Note: the PDK is modified. The flow below ran on IHP SG13G2 with a modified .lib file, in which the cells' delays, pin capacitances and power were randomly rescaled. The results are therefore not those of the original IHP SG13G2. The other PDK files (.lef, .gds, wire RC) are unchanged.

### src/rtl/uart_pkg.sv
// uart_pkg: shared UART FSM states, oversampling constants and tick-divider helper
package uart_pkg;
  typedef enum logic [2:0] {IDLE, START, DATA, PARITY, STOP, WAIT_IDLE} state_t;
  localparam int OVERSAMPLE = 16;
  localparam int SAMPLE_A = 7;
  localparam int SAMPLE_B = 8;
  localparam int SAMPLE_C = 9;
  localparam int DATA_BITS = 8;
  function automatic int tick_div(input int clock_freq, input int baud_rate);
    return clock_freq / (baud_rate * OVERSAMPLE);
  endfunction
endpackage

### src/rtl/uart_baud_tick.sv
// uart_baud_tick: oversample tick divider (clk, rst_n, restart holds count at 0 -> tick pulse every DIV clocks)
module uart_baud_tick #(
  parameter int DIV = 27
) (
  input  logic clk,
  input  logic rst_n,
  input  logic restart,
  output logic tick
);
  localparam int W = $clog2(DIV) > 0 ? $clog2(DIV) : 1;
  logic [W-1:0] cnt;
  assign tick = !restart && cnt == W'(DIV - 1);
  always_ff @(posedge clk or negedge rst_n)
    if (!rst_n) cnt <= '0;
    else cnt <= (restart || tick) ? '0 : cnt + 1'b1;
endmodule

### src/rtl/uart_rx.sv
// uart_rx: 16x-oversampled 8N1 receiver (clk, rst_n, rx -> data_out, data_valid, frame_err, busy; UART_RX_PARITY_EN adds even parity and parity_err)
module uart_rx
  import uart_pkg::*;
#(
  parameter int CLOCK_FREQ = 50000000,
  parameter int BAUD_RATE  = 115200
) (
  input  logic                 clk,
  input  logic                 rst_n,
  input  logic                 rx,
  output logic [DATA_BITS-1:0] data_out,
  output logic                 data_valid,
  output logic                 frame_err,
`ifdef UART_RX_PARITY_EN
  output logic                 parity_err,
`endif
  output logic                 busy
);
  localparam int TICK_DIV = tick_div(CLOCK_FREQ, BAUD_RATE);
`ifdef UART_RX_PARITY_EN
  localparam state_t AFTER_DATA = PARITY;
  logic par_bit, perr_n, par_bad;
`else
  localparam state_t AFTER_DATA = STOP;
`endif
  state_t state, state_n;
  logic rx_s1, rx_s2, rx_s3, tick, fall, maj, at9, at15, s7, s8, load, valid_n, ferr_n;
  logic [3:0] os_cnt;
  logic [2:0] bit_idx;
  logic [DATA_BITS-1:0] shift_reg;
  uart_baud_tick #(.DIV(TICK_DIV)) u_tick (.clk(clk), .rst_n(rst_n), .restart(state == IDLE), .tick(tick));
  assign fall = rx_s3 && !rx_s2;
  assign maj = (s7 && s8) || (s7 && rx_s2) || (s8 && rx_s2);
  assign at9 = tick && os_cnt == 4'(SAMPLE_C);
  assign at15 = tick && os_cnt == 4'(OVERSAMPLE - 1);
  assign busy = state != IDLE;
`ifdef UART_RX_PARITY_EN
  assign par_bad = ^shift_reg ^ par_bit;
`endif
  always_comb begin
    state_n = state;
    load = 1'b0;
    valid_n = 1'b0;
    ferr_n = 1'b0;
`ifdef UART_RX_PARITY_EN
    perr_n = 1'b0;
`endif
    case (state)
      IDLE: if (fall) state_n = START;
      START: state_n = (at9 && maj) ? IDLE : at15 ? DATA : START;
      DATA: if (at15 && bit_idx == 3'(DATA_BITS - 1)) state_n = AFTER_DATA;
`ifdef UART_RX_PARITY_EN
      PARITY: if (at15) state_n = STOP;
`endif
      STOP: if (at9) begin
        state_n = maj ? IDLE : WAIT_IDLE;
        load = maj;
        ferr_n = !maj;
`ifdef UART_RX_PARITY_EN
        perr_n = maj && par_bad;
        valid_n = maj && !par_bad;
`else
        valid_n = maj;
`endif
      end
      WAIT_IDLE: if (rx_s2) state_n = IDLE;
      default: state_n = IDLE;
    endcase
  end
  always_ff @(posedge clk or negedge rst_n)
    if (!rst_n) begin
      state <= IDLE;
      {rx_s3, rx_s2, rx_s1} <= 3'b111;
      os_cnt <= '0;
      bit_idx <= '0;
      s7 <= 1'b0;
      s8 <= 1'b0;
      shift_reg <= '0;
      data_out <= '0;
      data_valid <= 1'b0;
      frame_err <= 1'b0;
`ifdef UART_RX_PARITY_EN
      par_bit <= 1'b0;
      parity_err <= 1'b0;
`endif
    end else begin
      state <= state_n;
      {rx_s3, rx_s2, rx_s1} <= {rx_s2, rx_s1, rx};
      os_cnt <= (state == IDLE) ? '0 : os_cnt + 4'(tick);
      bit_idx <= (state == IDLE) ? '0 : bit_idx + 3'(state == DATA && at15);
      s7 <= (tick && os_cnt == 4'(SAMPLE_A)) ? rx_s2 : s7;
      s8 <= (tick && os_cnt == 4'(SAMPLE_B)) ? rx_s2 : s8;
      shift_reg <= (state == DATA && at9) ? {maj, shift_reg[DATA_BITS-1:1]} : shift_reg;
      data_out <= load ? shift_reg : data_out;
      data_valid <= valid_n;
      frame_err <= ferr_n;
`ifdef UART_RX_PARITY_EN
      par_bit <= (state == PARITY && at9) ? maj : par_bit;
      parity_err <= perr_n;
`endif
    end
endmodule
### config.mk
export PLATFORM = ihp-sg13g2
export DESIGN_NAME = uart_rx
export DESIGN_NICKNAME = d
export VERILOG_FILES = /design/src/rtl/uart_pkg.sv /design/src/rtl/uart_baud_tick.sv /design/src/rtl/uart_rx.sv
export SDC_FILE = /design/constraint.sdc
export NUM_CORES = 1
export LEC_CHECK = 0
export ABC_AREA = 1
export BUFFER_PORTS_ARGS = -buffer_cell sg13g2_buf_2
export CORE_MARGIN = 30
export CORE_UTILIZATION = 25
export DETAILED_ROUTE_END_ITERATION = 10
export LIB_FILES = /design/modified/sg13g2_stdcell_typ_1p20V_25C.lib
export PLACE_DENSITY = 0.5
export SLEW_MARGIN = 20
export SYNTH_ARGS = -nofsm -noshare
export SYNTH_HDL_FRONTEND = slang
export SYNTH_SLANG_ARGS = --single-unit
### constraint.sdc
create_clock -name clk -period 2.1 [get_ports clk]
set_clock_uncertainty 0.15 [all_clocks]
set_input_delay 0.21 -clock clk [delete_from_list [all_inputs] [get_ports clk]]
set_output_delay 0.21 -clock clk [all_outputs]
set_load 0.05 [all_outputs]
### ihp-sg13g2_excerpts/config.mk
# Excerpt of ihp-sg13g2/config.mk
# A value set with ?= is a default, which the design's own settings replace.
export DONT_USE_CELLS += \
sg13g2_lgcp_1 \
sg13g2_sighold \
sg13g2_slgcp_1 \
sg13g2_dfrbp_2
export IO_PLACER_V ?= Metal2
export IO_PLACER_H ?= Metal3
export MIN_ROUTING_LAYER    ?= Metal2
export MAX_ROUTING_LAYER    ?= Metal5
### ihp-sg13g2_excerpts/tech.lef
# Excerpt of ihp-sg13g2/lef/sg13g2_tech.lef
LAYER Metal2
  TYPE ROUTING ;
  DIRECTION VERTICAL ;
  PITCH 0.48 ;
  WIDTH 0.20 ;
END Metal2
LAYER Metal3
  TYPE ROUTING ;
  DIRECTION HORIZONTAL ;
  PITCH 0.42 ;
  WIDTH 0.20 ;
END Metal3
LAYER Metal4
  TYPE ROUTING ;
  DIRECTION VERTICAL ;
  PITCH 0.48 ;
  WIDTH 0.20 ;
END Metal4
LAYER Metal5
  TYPE ROUTING ;
  DIRECTION HORIZONTAL ;
  PITCH 0.42 ;
  WIDTH 0.20 ;
END Metal5
# Excerpt of ihp-sg13g2/lef/sg13g2_stdcell.lef
SITE CoreSite
  CLASS CORE ;
  SIZE 0.48 BY 3.78 ;
END CoreSite
### ihp-sg13g2_excerpts/setRC.tcl
# Excerpt of ihp-sg13g2/setRC.tcl
# kohm/um and pF/um, for estimates until the routed wires are extracted.
set_layer_rc -layer Metal2 -resistance 2.53519E-03 -capacitance 1.69121E-04
set_layer_rc -layer Metal3 -resistance 1.54329E-03 -capacitance 1.82832E-04
set_layer_rc -layer Metal4 -resistance 6.31424E-04 -capacitance 1.66454E-04
set_layer_rc -layer Metal5 -resistance 6.84051E-04 -capacitance 8.57431E-05
set_wire_rc -signal -resistance 2.07259E-03 -capacitance 1.73072E-04
set_wire_rc -clock -resistance 2.48603E-03 -capacitance 1.44812E-04
### ihp-sg13g2_excerpts/modified/cells.lib
/* Modified .lib (not the original IHP SG13G2 values) */
/* Excerpt of the modified library that the flow read. It holds, for a selection of cell families,
   the type with the most instances after synthesis (run 1). Some cells of the worst setup path
   after layout (run 1) are included. Delay tables are given for some arcs of that path, cut to the
   rows and columns near its slews and loads. Of an arc's conditions, only those that set its delay
   on the path are kept. Further tables are examples, with their first few index points only.
   Everything else is left out. */
/* /design/modified/sg13g2_stdcell_typ_1p20V_25C.lib (modified) */
library (sg13g2_stdcell_typ_1p20V_25C) {
  delay_model : table_lookup;
  capacitive_load_unit (1,pf);
  leakage_power_unit : "1pW";
  time_unit : "1ns";
  voltage_unit : "1V";
  nom_voltage : 1.2;
  power_lut_template (POWER_7x7ds1) {
    variable_1 : input_transition_time;
    variable_2 : total_output_net_capacitance;
  }
  lu_table_template (TIMING_DELAY_7x7ds1) {
    variable_1 : input_net_transition;
    variable_2 : total_output_net_capacitance;
  }
  power_lut_template (passive_POWER_7x1ds1) {
    variable_1 : input_transition_time;
  }
  cell (sg13g2_a21oi_1) {
    area : 9.072;
    cell_leakage_power : 169.426;
    pin (Y) {
      direction : "output";
      function : "!((A1*A2)+B1)";
      timing () {
        related_pin : "B1";
        timing_sense : negative_unate;
        timing_type : combinational;
        when : "(A1 * !A2)";
        cell_rise (TIMING_DELAY_7x7ds1) {
          index_1 ("0.0186, 0.0966");
          index_2 ("0.001, 0.0234");
          values ( \
            "0.0296487, 0.119181", \
            "0.0478877, 0.14279" \
          );
        }
      }
      internal_power () {
        related_pin : "B1";
        rise_power (POWER_7x7ds1) {
          index_1 ("0.0186, 0.0966, 0.174");
          index_2 ("0.001, 0.0234, 0.039");
          values ( \
            "0.00200635, 0.00240666, 0.00236973", \
            "0.00195317, 0.00218401, 0.00222698", \
            "0.00209094, 0.00211552, 0.00216876" \
          );
        }
      }
    }
    pin (A1) {
      direction : "input";
      capacitance : 0.00304406;
    }
    pin (A2) {
      direction : "input";
      capacitance : 0.00307998;
    }
    pin (B1) {
      direction : "input";
      capacitance : 0.00290707;
    }
  }
  cell (sg13g2_and3_1) {
    area : 12.7008;
    cell_leakage_power : 288.924;
    pin (X) {
      direction : "output";
      function : "(A*B*C)";
      timing () {
        related_pin : "A";
        timing_sense : positive_unate;
        timing_type : combinational;
        cell_rise (TIMING_DELAY_7x7ds1) {
          index_1 ("0.0186, 0.0966");
          index_2 ("0.001, 0.0234");
          values ( \
            "0.0710213, 0.130751", \
            "0.096143, 0.156276" \
          );
        }
      }
    }
    pin (A) {
      direction : "input";
      capacitance : 0.00233286;
    }
    pin (B) {
      direction : "input";
      capacitance : 0.00231326;
    }
    pin (C) {
      direction : "input";
      capacitance : 0.00232068;
    }
  }
  cell (sg13g2_buf_1) {
    area : 7.2576;
    pin (X) {
      direction : "output";
      function : "A";
      timing () {
        related_pin : "A";
        timing_sense : positive_unate;
        timing_type : combinational;
        cell_rise (TIMING_DELAY_7x7ds1) {
          index_1 ("0.0186, 0.0966, 0.174");
          index_2 ("0.001, 0.0234, 0.039");
          values ( \
            "0.0477129, 0.110702, 0.152535", \
            "0.0796553, 0.143259, 0.18516", \
            "0.0996365, 0.163948, 0.205769" \
          );
        }
      }
    }
    pin (A) {
      direction : "input";
      capacitance : 0.00169754;
    }
  }
  cell (sg13g2_buf_8) {
    area : 23.5872;
    cell_leakage_power : 734.251;
    pin (X) {
      direction : "output";
      function : "A";
    }
    pin (A) {
      direction : "input";
      capacitance : 0.00642433;
    }
  }
  cell (sg13g2_dfrbpq_1) {
    area : 48.9888;
    cell_leakage_power : 617.724;
    pin (Q) {
      direction : "output";
      function : "IQ";
      timing () {
        related_pin : "CLK";
        timing_sense : non_unate;
        timing_type : rising_edge;
        cell_fall (TIMING_DELAY_7x7ds1) {
          index_1 ("0.0186, 0.0966");
          index_2 ("0.001, 0.0234, 0.039");
          values ( \
            "0.134228, 0.181933, 0.212046", \
            "0.166948, 0.214762, 0.244995" \
          );
        }
      }
    }
    pin (CLK) {
      direction : "input";
      capacitance : 0.00221574;
      internal_power () {
        rise_power (passive_POWER_7x1ds1) {
          index_1 ("0.0186, 0.0966, 0.174");
          values ( \
            "0.00961072, 0.00927463, 0.0092976" \
          );
        }
      }
    }
    pin (D) {
      direction : "input";
      capacitance : 0.0011357;
    }
    pin (RESET_B) {
      direction : "input";
      capacitance : 0.00406933;
    }
    ff (IQ,IQN) {
      clear : "RESET_B'";
      clocked_on : "CLK";
      next_state : "D";
    }
  }
  cell (sg13g2_inv_1) {
    area : 5.4432;
    cell_leakage_power : 85.0543;
    pin (Y) {
      direction : "output";
      function : "!(A)";
      timing () {
        related_pin : "A";
        timing_sense : negative_unate;
        timing_type : combinational;
        cell_rise (TIMING_DELAY_7x7ds1) {
          index_1 ("0.0186, 0.0966");
          index_2 ("0.001, 0.0234");
          values ( \
            "0.0137783, 0.0568809", \
            "0.0266884, 0.0853439" \
          );
        }
      }
    }
    pin (A) {
      direction : "input";
      capacitance : 0.00240866;
    }
  }
  cell (sg13g2_mux2_2) {
    area : 19.9584;
    cell_leakage_power : 436.102;
    pin (X) {
      direction : "output";
      function : "(!S*A0)+(S*A1)";
      timing () {
        related_pin : "A0";
        timing_sense : positive_unate;
        timing_type : combinational;
        cell_rise (TIMING_DELAY_7x7ds1) {
          index_1 ("0.0186, 0.0966");
          index_2 ("0.001, 0.0468, 0.078");
          values ( \
            "0.0675086, 0.125822, 0.15898", \
            "0.0957667, 0.154415, 0.18752" \
          );
        }
      }
    }
    pin (A0) {
      direction : "input";
      capacitance : 0.0021345;
    }
    pin (A1) {
      direction : "input";
      capacitance : 0.00221396;
    }
    pin (S) {
      direction : "input";
      capacitance : 0.00388248;
    }
  }
  cell (sg13g2_nand2_1) {
    area : 7.2576;
    cell_leakage_power : 133.243;
    pin (Y) {
      direction : "output";
      function : "!(A*B)";
    }
    pin (A) {
      direction : "input";
      capacitance : 0.0023376;
    }
    pin (B) {
      direction : "input";
      capacitance : 0.00241228;
    }
  }
  cell (sg13g2_nand2_2) {
    area : 10.8864;
    pin (Y) {
      direction : "output";
      function : "!(A*B)";
      timing () {
        related_pin : "A";
        timing_sense : negative_unate;
        timing_type : combinational;
        cell_fall (TIMING_DELAY_7x7ds1) {
          index_1 ("0.0186, 0.0966, 0.174");
          index_2 ("0.001, 0.0468, 0.078");
          values ( \
            "0.0272038, 0.125917, 0.191085", \
            "0.0476909, 0.166487, 0.232447", \
            "0.0592502, 0.201726, 0.271732" \
          );
        }
      }
    }
    pin (A) {
      direction : "input";
      capacitance : 0.00452921;
    }
    pin (B) {
      direction : "input";
      capacitance : 0.00462764;
    }
  }
  cell (sg13g2_nor2_1) {
    area : 7.2576;
    cell_leakage_power : 103.654;
    pin (Y) {
      direction : "output";
      function : "!(A+B)";
      timing () {
        related_pin : "B";
        timing_sense : negative_unate;
        timing_type : combinational;
        cell_fall (TIMING_DELAY_7x7ds1) {
          index_1 ("0.0966, 0.174");
          index_2 ("0.001, 0.0234, 0.039");
          values ( \
            "0.0354211, 0.0982204, 0.128897", \
            "0.0447258, 0.126409, 0.162514" \
          );
        }
      }
      internal_power () {
        related_pin : "B";
        rise_power (POWER_7x7ds1) {
          index_1 ("0.0186, 0.0966, 0.174");
          index_2 ("0.001, 0.0234, 0.039");
          values ( \
            "0.00161027, 0.00191146, 0.00191327", \
            "0.00155014, 0.00172886, 0.00175447", \
            "0.00166122, 0.00171292, 0.00172664" \
          );
        }
      }
    }
    pin (A) {
      direction : "input";
      capacitance : 0.00273661;
    }
    pin (B) {
      direction : "input";
      capacitance : 0.00262715;
    }
  }
  cell (sg13g2_nor3_2) {
    area : 16.3296;
    pin (Y) {
      direction : "output";
      function : "!(A+B+C)";
      timing () {
        related_pin : "B";
        timing_sense : negative_unate;
        timing_type : combinational;
        cell_rise (TIMING_DELAY_7x7ds1) {
          index_1 ("0.0186, 0.0966");
          index_2 ("0.001, 0.0468, 0.078");
          values ( \
            "0.053052, 0.220904, 0.333449", \
            "0.0731798, 0.24476, 0.35775" \
          );
        }
      }
      timing () {
        related_pin : "C";
        timing_sense : negative_unate;
        timing_type : combinational;
        cell_rise (TIMING_DELAY_7x7ds1) {
          index_1 ("0.0186, 0.0966");
          index_2 ("0.001, 0.0468");
          values ( \
            "0.0379643, 0.207891", \
            "0.0570125, 0.231928" \
          );
        }
      }
    }
    pin (A) {
      direction : "input";
      capacitance : 0.00518372;
    }
    pin (B) {
      direction : "input";
      capacitance : 0.00517662;
    }
    pin (C) {
      direction : "input";
      capacitance : 0.00501466;
    }
  }
  cell (sg13g2_o21ai_1) {
    area : 9.072;
    cell_leakage_power : 158.3;
    pin (Y) {
      direction : "output";
      function : "!((A1+A2)*B1)";
      timing () {
        related_pin : "A1";
        timing_sense : negative_unate;
        timing_type : combinational;
        cell_rise (TIMING_DELAY_7x7ds1) {
          index_1 ("0.0186, 0.0966");
          index_2 ("0.001, 0.0234, 0.039");
          values ( \
            "0.046789, 0.156539, 0.231689", \
            "0.0667438, 0.179222, 0.25457" \
          );
        }
      }
    }
    pin (A1) {
      direction : "input";
      capacitance : 0.00330412;
    }
    pin (A2) {
      direction : "input";
      capacitance : 0.00327379;
    }
    pin (B1) {
      direction : "input";
      capacitance : 0.00314544;
    }
  }
}
Results with the modified .lib:
# --- Cells and area after synthesis (run 1), for the excerpt's cell types ---
synth_cell_usage:
  columns: ["lib_cell", "count", "total_area_um2"]
  rows:
  - ["dfrbpq_1", 38, 1861.6]
  - ["nor2_1", 31, 225.0]
  - ["inv_1", 31, 168.7]
  - ["a21oi_1", 27, 244.9]
  - ["nand2_1", 9, 65.3]
  - ["nor3_2", 4, 65.3]
  - ["nand2_2", 4, 43.5]
  - ["o21ai_1", 4, 36.3]
  - ["buf_8", 2, 47.2]
  - ["and3_1", 2, 25.4]
  - ["mux2_2", 1, 20.0]
  - ["other types (10)", 29, 288.5]
  - ["all cells", 182, 3091.7]

# --- Slew, load and delay along the final worst setup path (run 1) ---
# Extracted parasitics: loads include the wires, and delays are computed at the effective capacitance, not at the whole load.
layout_launch:
  path_type: "register -> register"
  launch_clk_at_ns: 0.1992
layout_arcs:
  columns: ["lib_cell", "arc", "edges", "wire_delay_in_ns", "input_transition_ns", "fanout", "load_pF", "arc_delay_ns"]
  rows:
  - ["dfrbpq_1", "CLK->Q", "rise->fall", 0.0000, 0.0341, 4, 0.0162, 0.1731]
  - ["nor3_2", "B->Y", "fall->rise", 0.0002, 0.0503, 2, 0.0092, 0.0915]
  - ["nand2_2", "A->Y", "rise->fall", 0.0001, 0.0762, 2, 0.0095, 0.0635]
  - ["nor3_2", "C->Y", "fall->rise", 0.0001, 0.0476, 3, 0.0156, 0.0999]
  - ["nand2_2", "A->Y", "rise->fall", 0.0002, 0.1074, 5, 0.0238, 0.1098]
  - ["nor3_2", "C->Y", "fall->rise", 0.0004, 0.0909, 4, 0.0163, 0.1139]
  - ["buf_1", "A->X", "rise->rise", 0.0002, 0.1144, 7, 0.0258, 0.1542]
  - ["buf_1", "A->X", "rise->rise", 0.0003, 0.1069, 7, 0.0371, 0.1826]
  - ["nor2_1", "B->Y", "rise->fall", 0.0005, 0.1506, 1, 0.0046, 0.0540]
  - ["a21oi_1", "B1->Y", "fall->rise", 0.0000, 0.0364, 1, 0.0017, 0.0367]
layout_capture:
  arrival_time_ns: 1.2802
  required_ns: 2.0511
  slack_ns: 0.7709

Results with the modified .lib:
==> flow_metrics.env, run 1 <==
export IMPL_tightestPinTransition_ps=200
export IMPL_clock_sinks=38
export IMPL_p_per_area_nw_per_um2=416
export IMPL_critPathMaxStageDelay_ps=180
export IMPL_syn2layout_area_growth_pct=9.68
export IMPL_finalSetupViolCount=0
export IMPL_cp_top_family="simple AND/OR/NAND/NOR gates"
export IMPL_worstPathRequired_ps=2050
export IMPL_antenna_cells_inserted=0
export IMPL_ant_nets=0
export IMPL_fillers=838
export IMPL_drt_pass1_iter_count=3
export IMPL_via_per_inst=5.66
export IMPL_dp_cells=203
export IMPL_setup_tns_final_ps=0
export IMPL_timing_rr_end="data_out[6]"
export IMPL_cts_tree="built"
export IMPL_antenna_found_initial=0
export IMPL_switchingPower_mw=0.304
export IMPL_p_total_mw=1.41
export IMPL_routed_wl_um=4500
export IMPL_status="finished, final reports clean"
export IMPL_drc=0
export IMPL_die_h_um=171
export IMPL_cts_resized=0
export IMPL_crit_path_max_fanout=7
export IMPL_stdcell_count=215
export IMPL_finalHoldViolations=0
export IMPL_rsz0062_at_grt="no"
export IMPL_wl_metal3_um=1920
export IMPL_drt_initial_drc_count=34
export IMPL_finish_utilization=0.279
export IMPL_dpl_hpwl_um=3420
export IMPL_cpMostUsedCell="nor3_2"
export IMPL_tap_cells=0
export IMPL_hp_class="reg -> reg"
export IMPL_grt_pass1_wl_um=7590
export IMPL_synth_cells=182
export IMPL_routedLengthmetal2_um=2540
export IMPL_worst_ep_arrival_time_ps=1280
export IMPL_path_cells="nor3_2 -> nand2_2 -> nor3_2 -> nand2_2 -> nor3_2 -> buf_1 -> buf_1 -> nor2_1 -> a21oi_1"
export IMPL_dieArea_um2=29300
export IMPL_sequentialPowerShare=0.668
export IMPL_vdd_drop_max_v=0.00183
export IMPL_max_freq_mhz=752
export IMPL_numCtsBuffers=9
export IMPL_min_path_cells=0
export IMPL_avgRoutedWirePerCell_um=20.9
export IMPL_synth_warnings=1
export IMPL_root_buffer="buf_4"
export IMPL_rows=29
export IMPL_grt_pass1_vias=1301
export IMPL_io_pins=14
export IMPL_io_buffers=13
export IMPL_power_frac_comb=0.146
export IMPL_synth_nets=185
export IMPL_cp_start_kind="flip-flop"
export IMPL_slew_limit_headroom=0.920
export IMPL_clkSlewWorstSetupHoldPaths_ps=40
export IMPL_switching_share=0.215
export IMPL_maxCapViolCount=0
export IMPL_slowest_stage="buf_1"
export IMPL_path_class="reg -> reg"
export IMPL_vias=1216
export IMPL_finalNetCount=218
export IMPL_path_buf_inv=2
export IMPL_clk_latency_ps=200
export IMPL_maxSlewViolCount=0
export IMPL_ff2ff_setup_slack_ps=770
export IMPL_fin_crit_sh=0.633
export IMPL_globalplace_congestion=0.458
export IMPL_initial_core_util=0.254
export IMPL_synth_cell_types=21
export IMPL_ys_seq_area_frac=0.602
export IMPL_final_layout_size_suffix_gt1_frac=0.181
export IMPL_drv_fanout=0
export IMPL_pwr_share_clk=0.186
export IMPL_r2r_start="u_tick.cnt[0]"
export IMPL_syn_area_per_cell_um2=17.0
export IMPL_clockBufferDepth=2
export IMPL_synthFlopType="dfrbpq_1"
export IMPL_ys_ff_latch=38
export IMPL_end_kind="flip-flop"
export IMPL_power_internal_mw=1.11
export IMPL_overflow=0
export IMPL_finalCriticalPeriod_ps=1330
export IMPL_holdPathEnd="rx_s2"
export IMPL_track_usage=0.0235
export IMPL_grt_max_degree=9
export IMPL_metal4_length_um=35
export IMPL_min_from="rx_s1"
export IMPL_p_leak_nw=911
export IMPL_rr_worst_depth=9
export IMPL_die_w_um=171
export IMPL_cts_max_level=3
export IMPL_core_um2=12200
export IMPL_synth_cell_area_um2=3090
[cell usage in the layout, fill, tap and decap left out]
cell / instances
nand2b_1: 1
o21ai_1: 4
mux2_2: 1
nand2_2: 4
nand2_1: 9
and2_1: 1
nor4_1: 2
nor2_1: 31
nor3_1: 11
a21oi_1: 27
a21o_1: 1
nor2_2: 5
inv_2: 1
a21oi_2: 2
dfrbpq_1: 38
nor3_2: 4
buf_4: 9
buf_1: 11
and3_1: 2
inv_1: 33
dlygate4sd3_1: 1
buf_2: 13
nor2b_1: 4
[cell families (layout without fill, tap and decap cells)]
logic type | Yosys count | in the layout | share of synthesized area
and+or+nand+nor | 74 | 74 | 0.212
buffers and inverters | 35 | 68 | 0.0751
muxes | 1 | 1 | 0.00646
DFF | 38 | 38 | 0.602
AOI/OAI and AO/OA | 34 | 34 | 0.104
[power groups by stage]
stage	clock [mW]	combinational (mW)	sequential [mW]
2_1_floorplan	0	0.148	0.946
3_3_place_gp	0	0.209	0.951
3_5_place_dp	0	0.206	0.953
4_1_cts	0.280	0.208	0.943
5_1_grt	0.311	0.240	0.947
6_report	0.263	0.206	0.943
[per-stage QoR]
stage	hold WS [ps]	setup slack [ps]	cell area [um^2]
2_1_floorplan	8.34	1060	3090
3_3_place_gp	8.43	798	3230
3_5_place_dp	12.1	781	3230
4_1_cts	21.3	761	3390
5_1_grt	24.5	626	3390
6_report	21.8	771	3390
[area by class of cell]
cell class                      count  area (um^2)  area share
Sequential cell                    38         1860       0.549
Multi-Input combinational cell    109          998       0.294
Timing Repair Buffer               25          214      0.0631
Inverter                           32          176      0.0519
Clock buffer                        9          131      0.0385
Clock inverter                      2         10.9     0.00321
[layer usage]
layer / vias up / share of wire / track usage
Metal5: - / 0 / 0
Metal4: 0 / 0.0078 / 0.000309
Metal2: 532 / 0.56 / 0.0614
Metal1: 678 / - / -
Metal3: 6 / 0.43 / 0.0351
[Yosys cell counts (all sizes together), types with 2 or more instances]
master  instances  share of area
o21ai           4          0.012
a21oi          29          0.089
nand2          13          0.035
nor4            2         0.0070
nor2           36          0.090
inv            32          0.057
nor3           15          0.053
and3            2         0.0082
dfrbpq         38           0.60
buf             3          0.018
nor2b           4          0.012
[worst max-delay path by stage]
stage | startpoint | to | slack (ps) | cells past startpoint
floorplan | u_tick.cnt[0] | data_out[5] | 1060 | 8
global placement | u_tick.cnt[0] | data_out[6] | 800 | 9
detailed placement | u_tick.cnt[0] | data_out[6] | 780 | 9
CTS | u_tick.cnt[0] | data_out[6] | 760 | 9
global route | u_tick.cnt[1] | data_out[6] | 630 | 10
finish | u_tick.cnt[0] | data_out[6] | 770 | 9
[repair_timing]
action                    4_1_cts  5_1_grt
hold buffers                    1        0
setup buffers                   0        0
hold endpoints to repair        1        0
(Power assumes the default switching activity.)
==> run 2: changes to the inputs <==
- ABC_AREA: 1 -> 0
- clock period: 2.1 -> 1.3 ns (I/O delays scaled with it)
Results with the modified .lib:
==> flow_metrics.env, run 2 <==
export IMPL_status="finished, final reports clean"
export IMPL_metal3_usage=0.0399
export IMPL_die_h_um=173
export IMPL_vias=1167
export IMPL_worstPathRequired_ps=1260
export IMPL_final_common_cell="dfrbpq_1"
export IMPL_dieArea_um2=29800
export IMPL_synth_most_common_cell="dfrbpq_1"
export IMPL_synth_nets=161
export IMPL_syn2layout_area_growth_pct=11.4
export IMPL_cts_setup_buffers=0
export IMPL_synth_cell_area_um2=3170
export IMPL_final_layout_size_suffix_gt1_frac=0.143
export IMPL_synthFlopType="dfrbpq_1"
export IMPL_crit_path_max_fanout=7
export IMPL_io_pins=14
export IMPL_ant_nets=0
export IMPL_setup_tns_final_ps=0
export IMPL_finalNetCount=199
export IMPL_maxCapViolCount=0
export IMPL_metal4_usage=0
export IMPL_grt_pass1_wl_um=7390
export IMPL_wl_metal3_um=2270
export IMPL_cp_start_kind="flip-flop"
export IMPL_cts_max_level=3
export IMPL_clkSlewWorstSetupHoldPaths_ps=40
export IMPL_synthTopCellsByCount="38 x dfrbpq_1, 20 x mux2_1, 12 x nand2_1, 12 x o21ai_1"
export IMPL_sequentialPowerShare=0.698
export IMPL_drc=0
export IMPL_finalCriticalPeriod_ps=1190
export IMPL_cts_resized=0
export IMPL_postLayoutSetupSlackWorst_ps=105
export IMPL_avgRoutedWirePerCell_um=23.8
export IMPL_worst_ep_arrival_time_ps=1150
export IMPL_synth_cell_types=27
export IMPL_vdd_drop_max_v=0.00372
export IMPL_pwr_share_clk=0.192
export IMPL_use_metal2=0.0526
export IMPL_clock_sinks=38
export IMPL_register_area_um2=1860
export IMPL_dpl_hpwl_um=3440
export IMPL_synthTopCellsByArea="dfrbpq_1 59%, mux2_1 11%, o21ai_1 3.4%, nand2_1 2.7%, nand3_1 2.6%"
export IMPL_drt_initial_drc_count=39
export IMPL_drv_fanout=0
export IMPL_path_class="reg -> reg"
export IMPL_synth_top_area_share=0.587
export IMPL_tap_cells=0
export IMPL_finalHoldViolations=0
export IMPL_clockBufferDepth=2
export IMPL_overflow=0
export IMPL_synth_warnings=1
export IMPL_via_per_inst=5.95
export IMPL_switching_share=0.182
export IMPL_fin_crit_sh=0.919
export IMPL_rows=29
export IMPL_ys_seq_area_frac=0.587
export IMPL_routedLengthmetal2_um=2350
export IMPL_track_usage=0.0228
export IMPL_mostFrequentLayoutCells="38 x dfrbpq_1, 20 x mux2_1, 18 x buf_1, 13 x buf_2"
export IMPL_slew_limit_headroom=0.915
export IMPL_max_freq_mhz=837
export IMPL_clk_latency_ps=200
export IMPL_power_frac_comb=0.110
export IMPL_grt_pass1_vias=1268
export IMPL_rsz0062_at_grt="no"
export IMPL_synth_cells=158
export IMPL_p_per_area_nw_per_um2=632
export IMPL_root_buffer="buf_4"
export IMPL_fillers=828
export IMPL_cts_tree="built"
export IMPL_ff2ff_setup_slack_ps=110
export IMPL_grt_max_degree=9
export IMPL_p_leak_nw=923
export IMPL_ys_ff_latch=38
export IMPL_syn_area_per_cell_um2=20.1
export IMPL_antenna_cells_inserted=0
export IMPL_routed_wl_um=4670
export IMPL_metal4_length_um=55
export IMPL_core_um2=12300
export IMPL_globalplace_congestion=0.487
export IMPL_tightestPinTransition_ps=214
export IMPL_place_ws_ps=96.4
export IMPL_initial_core_util=0.258
export IMPL_numCtsBuffers=9
export IMPL_die_w_um=173
export IMPL_grt_busiest_layer="Metal2"
export IMPL_multi_input_area_um2=1190
export IMPL_io_buffers=13
export IMPL_finalSetupViolCount=0
export IMPL_switchingPower_mw=0.407
export IMPL_drt_pass1_iter_count=4
export IMPL_hp_class="reg -> reg"
export IMPL_synth_top_area_cell="dfrbpq_1"
export IMPL_maxSlewViolCount=0
export IMPL_antenna_found_initial=0
export IMPL_power_internal_mw=1.82
export IMPL_end_kind="flip-flop"
export IMPL_hold_buffers=2
==> run 2: cell types whose count changed in the layout (fill, tap and decap cells not counted), moves of 6 or more <==
cell,previous run,this run
o21ai_1,4,12
a21oi_1,27,4
mux2_1,0,20
nand3_1,0,9
buf_1,11,18
inv_1,33,12
nor2_1,31,10
nor3_1,11,5
==> run 2: power groups by stage <==
| stage | clock network [mW] | logic, mW | registers, mW |
|---|---|---|---|
| 3_5_place_dp | 0 | 0.241 | 1.58 |
| 5_1_grt | 0.489 | 0.274 | 1.57 |
| 2_1_floorplan | 0 | 0.217 | 1.56 |
| 4_1_cts | 0.455 | 0.249 | 1.56 |
| 3_3_place_gp | 0 | 0.246 | 1.58 |
| 6_report | 0.429 | 0.245 | 1.56 |
==> run 2: per-stage QoR <==
stage          utilization  std cells  hold WS (ps)  power (mW)  cell area [um^2]
4_1_cts              0.287        196          20.8        2.26              3530
2_1_floorplan            -        158          8.34        1.78              3170
3_5_place_dp         0.273        183          12.3        1.82              3360
3_3_place_gp         0.273        183          10.7        1.82              3360
5_1_grt              0.287        196          24.0        2.33              3530
6_report             0.287        196          19.6        2.23              3530
==> run 2: kinds of logic (layout without fill, tap and decap cells) <==
family | count (synthesis) | count (layout) | synth area share
simple gates | 58 | 58 | 0.172
xor+xnor | 7 | 7 | 0.0320
buf+inv | 16 | 54 | 0.0366
mux | 20 | 20 | 0.114
compound gates | 19 | 19 | 0.0584
flops | 38 | 38 | 0.587
==> run 2: per-layer routing <==
layer | part of all wire | vias to the layer above
Metal5 | 0 | -
Metal2 | 0.50 | 508
Metal3 | 0.48 | 9
Metal1 | - | 650
Metal4 | 0.012 | 0
==> run 2: cell type report <==
class	count	share of cell area
repair buffers	33	0.0796
flip-flops and latches	38	0.527
inverters	10	0.0154
clock buffers	9	0.0370
clock inverters	2	0.00308
multi-input cells	104	0.338
==> run 2: final timing paths <==
path | from | to | cells after the start
min in group asynchronous | rst_n | data_out[3] | 2
max in group asynchronous | rst_n | s7 | 4
worst max register to register | u_tick.cnt[0] | state[0] | 5
worst min register to register | rx_s1 | rx_s2 | 0
worst min-delay path | rx_s1 | rx_s2 | 0
worst max-delay path | u_tick.cnt[0] | state[0] | 5
==> run 2: worst max-delay path: stages (launching register included) <==
cell	delay (ps)
dfrbpq_1	190
nand2b_2	150
nor4_2	220
nand3_1	150
a221oi_1	110
mux2_1	130
==> run 3: changes to the inputs <==
--- a/config.mk
+++ b/config.mk
@@ -6,5 +6,5 @@
 export NUM_CORES = 1
 export LEC_CHECK = 0
-export ABC_AREA = 0
+export ABC_AREA = 1
 export BUFFER_PORTS_ARGS = -buffer_cell sg13g2_buf_2
 export CORE_MARGIN = 30
==> constraint.sdc (replaced) <==
create_clock -name clk -period 1.3 [get_ports clk]
set_clock_uncertainty 0.15 [all_clocks]
set_input_delay 0.26 -clock clk [delete_from_list [all_inputs] [get_ports clk]]
set_output_delay 0.26 -clock clk [all_outputs]
set_load 0.05 [all_outputs]
Results with the modified .lib:
==> flow_metrics.env, run 3 (synthesized netlist as in run 1, its figures left out) <==
export IMPL_path_cells="nor3_2 -> buf_8 -> inv_1 -> buf_2"
export IMPL_metal3_usage=0.0382
export IMPL_finalCriticalPeriod_ps=1220
export IMPL_cts_tree="built"
export IMPL_fin_crit_sh=0.938
export IMPL_finalHoldViolations=0
export IMPL_metal4_usage=0
export IMPL_multi_input_area_um2=998
export IMPL_core_um2=12200
export IMPL_drc=0
export IMPL_status="finished, final reports clean"
export IMPL_slew_limit_headroom=0.927
export IMPL_drt_pass1_iter_count=4
export IMPL_vdd_drop_max_v=0.00455
export IMPL_via_per_inst=5.66
export IMPL_grt_max_degree=9
export IMPL_setup_tns_final_ps=0
export IMPL_use_metal2=0.0591
export IMPL_syn2layout_area_growth_pct=10.7
export IMPL_slowest_stage="dfrbpq_1"
export IMPL_antenna_found_initial=0
export IMPL_max_freq_mhz=820
export IMPL_drv_fanout=0
export IMPL_grt_pass1_vias=1324
export IMPL_maxCapViolCount=0
export IMPL_final_common_cell="dfrbpq_1"
export IMPL_worst_ep_arrival_time_ps=810
export IMPL_p_per_area_nw_per_um2=677
export IMPL_crit_path_max_fanout=8
export IMPL_routed_wl_um=4710
export IMPL_p_leak_nw=911
export IMPL_die_h_um=171
export IMPL_numCtsBuffers=9
export IMPL_ant_nets=0
export IMPL_dpl_hpwl_um=3570
export IMPL_initial_core_util=0.254
export IMPL_overflow=0
export IMPL_p_total_mw=2.32
export IMPL_root_buffer="buf_4"
export IMPL_cp_top_family="buffers and inverters"
export IMPL_ff2ff_setup_slack_ps=130
export IMPL_die_w_um=171
export IMPL_cts_max_level=3
export IMPL_io_buffers=13
export IMPL_grt_busiest_layer="Metal2"
export IMPL_worstPathRequired_ps=890
export IMPL_dpl_cell_area_um2=3250
export IMPL_avgRoutedWirePerCell_um=21.7
export IMPL_end_kind="output port"
export IMPL_register_area_um2=1860
export IMPL_track_usage=0.0238
export IMPL_finalSetupViolCount=0
export IMPL_hp_class="reg -> reg"
export IMPL_rows=29
export IMPL_clkSlewWorstSetupHoldPaths_ps=40
export IMPL_tightestPinTransition_ps=184
export IMPL_io_pins=14
export IMPL_grt_pass1_wl_um=7670
export IMPL_tap_cells=0
export IMPL_path_class="reg -> out"
export IMPL_finalNetCount=220
export IMPL_clock_sinks=38
export IMPL_globalplace_congestion=0.458
export IMPL_cp_start_kind="flip-flop"
export IMPL_final_cell_area_um2=3420
export IMPL_maxSlewViolCount=0
export IMPL_fillers=829
export IMPL_dieArea_um2=29300
export IMPL_drt_initial_drc_count=21
export IMPL_clockBufferDepth=2
export IMPL_mostFrequentLayoutCells="38 x dfrbpq_1, 33 x inv_1, 31 x nor2_1, 27 x a21oi_1, 14 x buf_2"
export IMPL_final_layout_size_suffix_gt1_frac=0.189
export IMPL_antenna_cells_inserted=0
export IMPL_rsz0062_at_grt="no"
export IMPL_clk_latency_ps=200
export IMPL_vias=1228
export IMPL_critPathMaxStageDelay_ps=190
export IMPL_path_buf_inv=3
-- run 3: area by class of cell --
class,instances,area share
clock inverter,2,0.00318
inverter,32,0.0514
sequential,38,0.544
clock buffer,9,0.0382
multi-input combinational,109,0.291
timing repair buffer,27,0.0721
-- run 3: worst paths after layout --
kind / endpoint / from / depth (start not counted)
max: busy / state[1] / 4
min: rx_s2 / rx_s1 / 0
max reg2reg: data_out[6] / u_tick.cnt[0] / 8
min reg2reg: rx_s2 / rx_s1 / 0
max in group asynchronous: u_tick.cnt[1] / rst_n / 2
min in group asynchronous: data_out[1] / rst_n / 2
-- run 3: repair_timing --
item	4_1_cts	5_1_grt
hold endpoints to repair	1	0
setup endpoints to repair	1	5
setup buffers	0	0
hold buffers	1	0
gates resized for setup	1	3
-- run 3: power breakdown --
group / switching (mW) / internal (mW) / total [mW]
Clock: 0.232 / 0.199 / 0.432
Combinational: 0.233 / 0.129 / 0.362
Sequential: 0.0430 / 1.48 / 1.52
-- run 3: metrics by stage --
stage | hold slack [ps] | setup slack [ps] | utilization | std cells
floorplan | 8.34 | 259 | - | 182
global placement | 8.95 | 107 | 0.267 | 205
detailed placement | 8.90 | 67.9 | 0.267 | 205
CTS | 18.3 | 18.4 | 0.280 | 217
global route | 21.0 | 14.1 | 0.282 | 217
finish | 17.5 | 80.2 | 0.282 | 217
-- run 3: layer usage --
metal,up-vias,routed length [um],part of all wire
Metal1,678,-,-
Metal2,543,2570,0.55
Metal4,0,27,0.0057
Metal3,7,2110,0.45
Metal5,-,0,0
